## config.mk

```make
export PLATFORM = asap7
export DESIGN_NAME = fphv_pack_cvt
export DESIGN_NICKNAME = d
export VERILOG_FILES = /design/src/rtl/fphv_pack_cvt.sv
export SDC_FILE = /design/constraint.sdc
export NUM_CORES = 1
export LEC_CHECK = 0
export ABC_AREA = 1
export ABC_CLOCK_PERIOD_IN_PS = 360
export BUFFER_PORTS_ARGS = -buffer_cell BUFx2_ASAP7_75t_R
export CAP_MARGIN = 15
export CORE_ASPECT_RATIO = 1.4
export CORE_UTILIZATION = 55
export CORNER = BC
export DETAILED_ROUTE_END_ITERATION = 10
export PLACE_DENSITY = 0.89
export SLEW_MARGIN = 20
export SYNTH_ARGS = -nofsm -noshare
export SYNTH_HDL_FRONTEND = slang
export SYNTH_SLANG_ARGS = --single-unit
```

## constraint.sdc

```tcl
# times in ps, capacitances in fF
create_clock -name clock -period 360 [get_ports clock]
set_clock_uncertainty 5 [all_clocks]
set_input_delay 18 -clock clock [delete_from_list [all_inputs] [get_ports clock]]
set_output_delay 18 -clock clock [all_outputs]
set_load 1 [all_outputs]
```

## src/rtl/fphv_pack_cvt.sv

```systemverilog
// Three-stage FP16 <-> binary32 pack/unpack converter with valid tracking and global hold.
// Optional macro FPHV_PACK_RNE_EN selects round-to-nearest-even on pack; otherwise pack truncates.
module fphv_pack_cvt (
  input  logic        clock,
  input  logic        reset,
  input  logic        iValid,
  input  logic        iHold,
  input  logic [1:0]  iOp,
  input  logic [31:0] iValRs,
  input  logic [31:0] iValRt,
  output logic        oValid,
  output logic [31:0] oValRn
);

`ifdef FPHV_PACK_RNE_EN
  localparam logic RNE_EN = 1'b1;
`else
  localparam logic RNE_EN = 1'b0;
`endif

  typedef enum logic [1:0] {
    OP_PACK   = 2'b00,
    OP_UNP_LO = 2'b01,
    OP_UNP_HI = 2'b10,
    OP_RSVD   = 2'b11
  } op_e;

  // Returns {round_increment, prelim_half}; the increment is applied in S2 so a
  // mantissa carry ripples into the exponent (0x7BFF + 1 lands exactly on Inf).
  function automatic logic [16:0] pack_lane(input logic [31:0] x);
    logic              s;
    logic [7:0]        e;
    logic [22:0]       f;
    logic signed [8:0] he;
    logic              inc;
    logic [15:0]       half;
    s    = x[31];
    e    = x[30:23];
    f    = x[22:0];
    he   = $signed({1'b0, e}) - 9'sd112;
    inc  = 1'b0;
    half = 16'h0000;
    if (e == 8'hFF)
      half = {s, 5'h1F, (f == 23'd0) ? 10'h000 : 10'h200};
    else if (he >= 9'sd31)
      half = {s, 5'h1F, 10'h000};
    else if (he <= 9'sd0)
      half = {s, 15'h0000};
    else begin
      half = {s, he[4:0], f[22:13]};
      inc  = RNE_EN & f[12] & ((|f[11:0]) | f[13]);
    end
    return {inc, half};
  endfunction

  function automatic logic [31:0] unpack_lane(input logic [15:0] h);
    logic [31:0] r;
    if (h[14:10] == 5'd0)
      r = {h[15], 31'h0};
    else if (h[14:10] == 5'h1F)
      r = {h[15], 8'hFF, h[9:0], 13'h0};
    else
      r = {h[15], {3'b000, h[14:10]} + 8'd112, h[9:0], 13'h0};
    return r;
  endfunction

  logic [16:0] w_lo;
  logic [16:0] w_hi;
  logic [31:0] w_s1_word;
  logic [1:0]  w_s1_inc;
  logic [31:0] w_s2_word;

  logic        r_s1_valid;
  logic [31:0] r_s1_word;
  logic [1:0]  r_s1_inc;
  logic        r_s2_valid;
  logic [31:0] r_s2_word;

  // S1: field split, rebias and range classification.
  always_comb begin
    // NOTE: every always_comb output gets a default first so no path can infer a latch.
    w_lo      = pack_lane(iValRs);
    w_hi      = pack_lane(iValRt);
    w_s1_word = 32'h0;
    w_s1_inc  = 2'b00;
    case (op_e'(iOp))
      OP_PACK: begin
        w_s1_word = {w_hi[15:0], w_lo[15:0]};
        w_s1_inc  = {w_hi[16], w_lo[16]};
      end
      OP_UNP_LO: w_s1_word = unpack_lane(iValRs[15:0]);
      OP_UNP_HI: w_s1_word = unpack_lane(iValRs[31:16]);
      default:   w_s1_word = 32'h0;
    endcase
  end

  // S2: rounding increment; a lane only increments when its prelim value is below 0x7C00.
  assign w_s2_word = {r_s1_word[31:16] + {15'h0, r_s1_inc[1]},
                      r_s1_word[15:0]  + {15'h0, r_s1_inc[0]}};

  always_ff @(posedge clock or posedge reset) begin
    if (reset) begin
      r_s1_valid <= 1'b0;
      r_s1_word  <= 32'h0;
      r_s1_inc   <= 2'b00;
      r_s2_valid <= 1'b0;
      r_s2_word  <= 32'h0;
      oValid     <= 1'b0;
      oValRn     <= 32'h0;
    end else if (!iHold) begin
      // NOTE: non-blocking assignments so each stage samples the previous stage's old value.
      r_s1_valid <= iValid;
      r_s1_word  <= iValid ? w_s1_word : 32'h0;
      r_s1_inc   <= iValid ? w_s1_inc  : 2'b00;
      r_s2_valid <= r_s1_valid;
      r_s2_word  <= r_s1_valid ? w_s2_word : 32'h0;
      oValid     <= r_s2_valid;
      oValRn     <= r_s2_valid ? r_s2_word : 32'h0;
    end
  end

endmodule
```

==> results of run 1 <==
[layout make-up]
class | instances | area (sq um) | share of cell area, %
repair buffers | 178 | 13.1 | 13.5
flip-flops and latches | 99 | 37.5 | 38.9
inverters | 129 | 5.73 | 5.94
clock inverters | 4 | 0.583 | 0.604
well taps | 102 | 2.97 | 3.08
tie cells | 99 | 4.33 | 4.49
multi-input cells | 276 | 30.9 | 32.0
clock buffers | 11 | 1.39 | 1.43
[state kept, by name (all words and copies together), names as in the netlist]
register,cells
oValRn,32
oValid,1
r_s1_valid,1
r_s1_word,32
r_s2_valid,1
r_s2_word,32
[critical path, delay by kind of cell]
kind | cells | cell delay (ps)
buffers and inverters | 3 | 83
AOI/OAI and AO/OA | 1 | 41
and+or+nand+nor | 1 | 84
[power groups by stage]
stage / Combinational (W) / Sequential, W / Clock (W)
final: 0.000160 / 0.000274 / 0.000241
after CTS: 0.000159 / 0.000274 / 0.000243
after global placement: 0.000137 / 0.000282 / 0
after detailed placement: 0.000139 / 0.000282 / 0
after floorplan: 0.000104 / 0.000282 / 0
after global routing: 0.000169 / 0.000274 / 0.000253
[how the worst max path moves through the flow]
stage | endpoint | cells past startpoint
3_3_place_gp | oValRn[5]$_DFFE_PP0N_ | 4
4_1_cts | oValRn[6]$_DFFE_PP0N_ | 5
5_1_grt | oValRn[10]$_DFFE_PP0N_ | 5
6_report | oValRn[10]$_DFFE_PP0N_ | 5
2_1_floorplan | oValRn[0]$_DFFE_PP0N_ | 1
3_5_place_dp | oValRn[6]$_DFFE_PP0N_ | 4
[layout by cell type, fill, tap and decap left out]
master,instances
OAI22x1,9
BUFx2,176
AO221x1,2
INVx5,1
AO22x1,67
INVx3,3
BUFx12,2
AOI22x1,3
NOR2x2,4
AND3x1,4
AOI21x1,13
AND2x2,18
OR4x1,2
NAND2x1,52
NAND3x2,1
INVx4,1
BUFx3,1
AND2x4,1
NOR2x1,34
AND4x1,1
INVx2,2
OA21x2,5
BUFx6f,1
OAI21x1,36
NOR3x1,5
CKINVDCx5p33,1
NAND3x1,6
DFFASRHQNx1,99
AO21x1,9
NAND2x2,3
AO32x1,1
BUFx4,9
TIEHIx1,99
INVx1,125
[metal layers]
layer  vias up  wire [microns]
M3         335             738
M5           0              76
M1        2113               -
M6           0               0
M2        2889             435
M7           -               0
M4          66             150
[metrics by stage]
stage	utilization, %	setup slack [ps]	power (W)	hold WS, ps	area, sq um
4_1_cts	70.9	164	0.000676	0.164	96.5
2_1_floorplan	-	155	0.000386	15.7	80.3
5_1_grt	70.9	150	0.000696	0.937	96.5
3_3_place_gp	65.5	130	0.000418	31.9	89.2
3_5_place_dp	65.5	124	0.000421	32.2	89.2
6_report	70.9	157	0.000675	1.85	96.5
[repair_timing]
item	4_1_cts	5_1_grt
setup buffers	0	0
hold buffers	74	0
hold endpoints to repair	32	0
[cells by family after synthesis]
kind of cell	count (synthesis)	share of synthesized area (%)
DFF	99	49.4
other	1	0.0575
buffers and inverters	150	9.88
AOI/OAI and AO/OA	145	23.6
and+or+nand+nor	131	17.1
==> flow_summary_export.csv, run 1 <==
group,metric,value,unit
run_status,status,"finished clean",
routing,wl,1400,microns
global_routing,grt_max_degree,88,
routing,drtAntennaViolNets,0,
clocking,cts-root-buf,"BUFx4",
worst_setup_path,cp_max_fo,87,
worst_setup_path,ff2ff_setup_slack,207,ps
power_and_ir_drop,seqPwrFrac,40.6,%
min_path,hold_path_end,"r_s1_word[9]$_DFFE_PP0N_",
routing,viasPerCell,6.02,
global_routing,grt_use_m4,3.06,%
clocking,cts_resized,0,
yosys,synth_top_area_cell,"DFFASRHQNx1",
power_and_ir_drop,switching_share,35.5,%
global_routing,top_usage_layer,"M3",
clocking,cts_tree,"done",
yosys,synth_top_cell_area_share,49.4,%
die,rows,51,
global_routing,track_usage,9.66,%
die,io_pins,103,
power_and_ir_drop,power_frac_clock,35.7,%
die,die_area,190,sq um
global_routing,grt_first_pass_wirelength,2380,microns
min_path,holdPathStages,5,
clocking,cts.clk_slew.worst_paths,21,ps
flow_run,maxCapViolations,0,
timing,slew_viol_final,0,
finish,syn_to_final_growth,27.0,%
die,start_util,55.9,%
power_and_ir_drop,powerDensity,6990,nW/um^2
die,die_w,11.9,microns
yosys,synthFlopType,"DFFASRHQNx1",
power_and_ir_drop,leakage,41.5,nW
worst_setup_path,start_kind,"primary input",
yosys,synth_cell_types,31,
finish,diodes,0,
worst_setup_path,worstPathRequired,398,ps
timing,finalCritPeriodShare,56.4,%
timing,maxSlewHeadroom,39.5,%
power_and_ir_drop,internal-power,0.000435,W
global_routing,m3_usage,20.3,%
yosys,yosysSeqAreaShare,49.4,%
die,core,136,sq um
routing,first_iter_violations,61,
timing,rsz0062_at_grt,"no",
worst_setup_path,worst_path_most_repeated_cell,"BUFx2",
global_routing,grt_use_m2,20.0,%
worst_setup_path,slowest_delay,84,ps
clocking,clock_latency,50,ps
worst_setup_path,crit_start,"iHold",
yosys,yosysWarnings,1,
routing,drc,0,
routing,vias,5403,
place,place.gp.congestion,0.550,
yosys,synth_cells,526,
yosys,synth-seq-cells,99,
timing,tightest_slew,193,ps
timing,finalSetupTns,0,ps
power_and_ir_drop,vdd_ir_drop_max,2.54,mV
worst_setup_path,worst_setup_path_end_kind,"flip-flop",
yosys,avgSynthCellArea,0.145,sq um
global_routing,grt_pass1_vias,5293,
finish,fin_cells,898,
timing,period_needed,203,ps
worst_setup_path,r2r-end,"r_s2_word[4]$_DFFE_PP0N_",
place,hpwl,1120,microns
clocking,cts_made_buffers,9,
place,port_buffers,102,
timing,hold_violations,0,
power_and_ir_drop,p_sw,0.000239,W
worst_setup_path,cp_cell_sequence,"BUFx2 > BUFx2 > BUFx3 > NOR2x1 > AO22x1",
clocking,ctsLongestPathBuffers,2,
worst_setup_path,critical_path_class,"in -> reg",
clocking,htreeDepth,3,
power_and_ir_drop,combPwrFrac,23.7,%
finish,finalNetCount,862,
yosys,async_flop_share,100,%
worst_setup_path,r2r_start,"r_s1_valid$_DFFE_PP0N_",
min_path,holdCritStartpoint,"iValRs[30]",
worst_setup_path,crit_slowest_cell,"NOR2x1",
die,chipHeight,15.9,microns
timing,max_freq,4930,MHz
finish,fillers,597,
routing,wl_per_cell,1.56,microns
min_path,hold_class,"in -> reg",
yosys,synth.most_common_cell,"INVx1",
timing,finalSetupViolCount,0,
routing,first_pass_iters,4,
worst_setup_path,worstPathArrival,241,ps
clocking,clock-sinks,99,
yosys,synth_area,76.0,sq um
global_routing,grt_overflow,0,
place,place_inst,809,
yosys,synth_commonest_cells,"126 x INVx1, 99 x DFFASRHQNx1, 67 x AO22x1, 52 x NAND2x1, 36 x OAI21x1",
worst_setup_path,reg2reg_depth,2,
finish,drive_gt1_share,28.8,%
yosys,synthTopCellsByArea,"DFFASRHQNx1 49%, AO22x1 12%, INVx1 7.2%",
No activity file was read; power rests on OpenSTA's default activity.
==> run 2, diff against run 1 <==
==> config.mk (replaced) <==
export PLATFORM = asap7
export DESIGN_NAME = fphv_pack_cvt
export DESIGN_NICKNAME = d
export VERILOG_FILES = /design/src/rtl/fphv_pack_cvt.sv
export SDC_FILE = /design/constraint.sdc
export NUM_CORES = 1
export LEC_CHECK = 0
export ABC_AREA = 0
export ABC_CLOCK_PERIOD_IN_PS = 180
export BUFFER_PORTS_ARGS = -buffer_cell BUFx2_ASAP7_75t_R
export CAP_MARGIN = 15
export CORE_ASPECT_RATIO = 1.4
export CORE_UTILIZATION = 51
export CORNER = BC
export DETAILED_ROUTE_END_ITERATION = 10
export PLACE_DENSITY = 0.88
export SLEW_MARGIN = 20
export SYNTH_ARGS = -nofsm -noshare
export SYNTH_HDL_FRONTEND = slang
export SYNTH_SLANG_ARGS = --single-unit
==> constraint.sdc (replaced) <==
# times in ps, capacitances in fF
create_clock -name clock -period 180 [get_ports clock]
set_clock_uncertainty 5 [all_clocks]
set_input_delay 9 -clock clock [delete_from_list [all_inputs] [get_ports clock]]
set_output_delay 9 -clock clock [all_outputs]
set_load 1 [all_outputs]
==> run 2 against run 1 <==
Against the previous run: via count fell by 0.35%; sequential power rose by 110%; final area fell by 6.4%; total power rose by 99%; non-clock buffer count rose by 38; combinational power rose by 93%; count of clock-buffer cells in the layout fell by 2; die area fell by 4.3%; global-route usage rose by 1.2 points; largest cell class unchanged.
==> flow_summary_export.csv, run 2 <==
group,metric,value,unit
run_status,status,"finished clean",
worst_setup_path,start_kind,"primary input",
yosys,async_flop_share,100,%
clocking,cts-root-buf,"BUFx4",
timing,maxSlewHeadroom,35.6,%
routing,wl_per_cell,1.99,microns
worst_setup_path,crit_slowest_cell,"AO222x2",
timing,max_freq,6190,MHz
timing,timing.hold.ws,2.21,ps
power_and_ir_drop,switching_share,37.8,%
die,start_util,52.7,%
clocking,htreeDepth,3,
yosys,synthTopCellsByArea,"DFFASRHQNx1 56%, OAI22x1 12%, INVx1 4.6%",
power_and_ir_drop,vdd_ir_drop_max,5.42,mV
place,port_buffers,102,
timing,rsz0062_at_grt,"no",
min_path,hold_class,"in -> reg",
routing,vias,5384,
power_and_ir_drop,seqPwrFrac,42.6,%
timing,finalSetupTns,0,ps
routing,drtAntennaViolNets,0,
power_and_ir_drop,power_frac_clock,34.4,%
power_and_ir_drop,leakage,36.9,nW
worst_setup_path,cp_cell_sequence,"BUFx2 > BUFx2 > BUFx2 > OR4x1 > AND3x1 > OA211x2 > AO222x2 > BUFx2 > AO22x2 > BUFx2",
yosys,synth_area,67.0,sq um
global_routing,grt_first_pass_wirelength,2560,microns
finish,finalNetCount,763,
routing,first_iter_violations,203,
routing,drc,0,
yosys,synthFlopType,"DFFASRHQNx1",
min_path,holdPathStages,5,
finish,diodes,0,
timing,slew_viol_final,0,
place,preCtsSetupSlack,19.0,ps
yosys,synth_top_cell_area_share,56.0,%
yosys,synth_cells,396,
finish,layout_commonest_cell,"BUFx2",
global_routing,grt_max_degree,67,
clocking,clock-sinks,99,
clocking,ctsLongestPathBuffers,2,
die,core,127,sq um
worst_setup_path,worst_setup_path_end_kind,"flip-flop",
timing,setup_ws,18.4,ps
die,die_w,11.7,microns
yosys,synth_top_area_cell,"DFFASRHQNx1",
worst_setup_path,slowest_delay,34,ps
finish,drive_gt1_share,39.4,%
clocking,cts_setup_buffers,0,
yosys,synth_cell_types,30,
worst_setup_path,cp_max_fo,10,
worst_setup_path,worstPathArrival,202,ps
routing,first_pass_iters,4,
yosys,synth-seq-cells,99,
yosys,yosysWarnings,1,
worst_setup_path,critical_path_class,"in -> reg",
yosys,synth.most_common_cell,"DFFASRHQNx1",
power_and_ir_drop,p_sw,0.000507,W
finish,top_regs,"oValRn: 32 flops, r_s1_word: 32 flops, r_s2_word: 32 flops",
power_and_ir_drop,internal-power,0.000835,W
power_and_ir_drop,combPwrFrac,23.0,%
clocking,cts.clk_slew.worst_paths,24,ps
die,die_area,182,sq um
clocking,cts_tree,"done",
finish,fillers,518,
global_routing,grt_overflow,0,
clocking,clock_latency,50,ps
power_and_ir_drop,powerDensity,14800,nW/um^2
power_and_ir_drop,report.power.total,0.00134,W
worst_setup_path,worst_path_most_repeated_cell,"BUFx2",
worst_setup_path,worstPathRequired,220,ps
die,io_pins,103,
global_routing,track_usage,10.9,%
worst_setup_path,reg2reg_depth,3,
timing,tightest_slew,206,ps
yosys,avgSynthCellArea,0.169,sq um
flow_run,maxCapViolations,0,
global_routing,grt_pass1_vias,5307,
place,place.gp.congestion,0.600,
die,chipHeight,15.6,microns
die,rows,49,
yosys,yosysSeqAreaShare,56.0,%
yosys,synth_commonest_cells,"99 x DFFASRHQNx1, 71 x INVx1, 55 x OAI22x1, 27 x BUFx2, 17 x OR3x1",
finish,syn_to_final_growth,35.0,%
place,hpwl,1060,microns
timing,finalCritPeriodShare,89.8,%
routing,viasPerCell,6.76,
timing,finalSetupViolCount,0,
timing,hold_violations,0,
routing,wl,1590,microns
timing,period_needed,162,ps
finish,mostFrequentLayoutCells,"203 x BUFx2, 99 x DFFASRHQNx1, 99 x TIEHIx1, 69 x INVx1, 55 x OAI22x1",
clocking,cts_made_buffers,9,
run 2: power by group through the flow:
stage	logic, W	registers [W]	clock network [W]
2_1_floorplan	0.000176	0.000583	0
3_3_place_gp	0.000247	0.000586	0
3_5_place_dp	0.000251	0.000588	0
4_1_cts	0.000299	0.000571	0.000460
5_1_grt	0.000322	0.000573	0.000482
6_report	0.000309	0.000571	0.000462
run 2: through the flow:
stage / cell area [sq um] / utilization, % / std cells
after floorplan: 71.3 / - / 494
after global placement: 81.0 / 63.7 / 679
after detailed placement: 81.0 / 63.7 / 679
after CTS: 90.3 / 71.0 / 795
after global routing: 90.4 / 71.1 / 796
final: 90.4 / 71.1 / 796
run 2: routing by layer:
metal	vias to the layer above	GRT usage [%]	wire (microns)
M3	480	23.7	853
M2	2863	20.5	442
M5	0	5.26	109
M7	-	0	0
M4	103	3.56	179
M6	0	0	0
M1	1938	-	-
run 2: repair_timing:
item | in CTS | in global routing
resized for setup | 0 | 0
endpoints found under the hold margin | 59 | 1
hold buffers | 100 | 1
run 2: area by class of cell:
cell class              instances  area (sq um)  share of cell area, %
well taps                      98          2.86                   3.16
tie cells                      99          4.33                   4.79
clock buffers                   9         0.919                   1.02
flip-flops and latches         99          37.5                   41.5
inverters                      72          3.19                   3.53
multi-input cells             196          24.1                   26.7
repair buffers                216          16.3                   18.0
clock inverters                 7          1.15                   1.27
run 2: critical path, delay by kind of cell:
kind                   cells  cell delay (ps)
buffers and inverters      5               66
AO/OA/AOI/OAI              3               83
AND/OR/NAND/NOR            2               42
run 2: cell families (layout without fill, tap and decap cells):
family,count (synthesis),in the layout,synth area share [%]
AOI/OAI and AO/OA,136,136,27.3
buffers and inverters,100,304,7.88
DFF,99,99,56.0
and+or+nand+nor,60,60,8.77
other,1,99,0.0653
run 2: final timing paths:
kind,from,to,slack (ps)
setup reg to reg,r_s2_valid$_DFFE_PP0N_,oValRn[9]$_DFFE_PP0N_,19
hold reg to reg,r_s1_word[8]$_DFFE_PP0N_,r_s2_word[8]$_DFFE_PP0N_,30
min in group asynchronous,reset,r_s2_word[20]$_DFFE_PP0N_,9
hold / removal,iHold,r_s2_word[24]$_DFFE_PP0N_,2
setup / recovery,iValRt[26],r_s1_word[17]$_DFFE_PP0N_,18
max in group asynchronous,reset,r_s1_word[9]$_DFFE_PP0N_,132
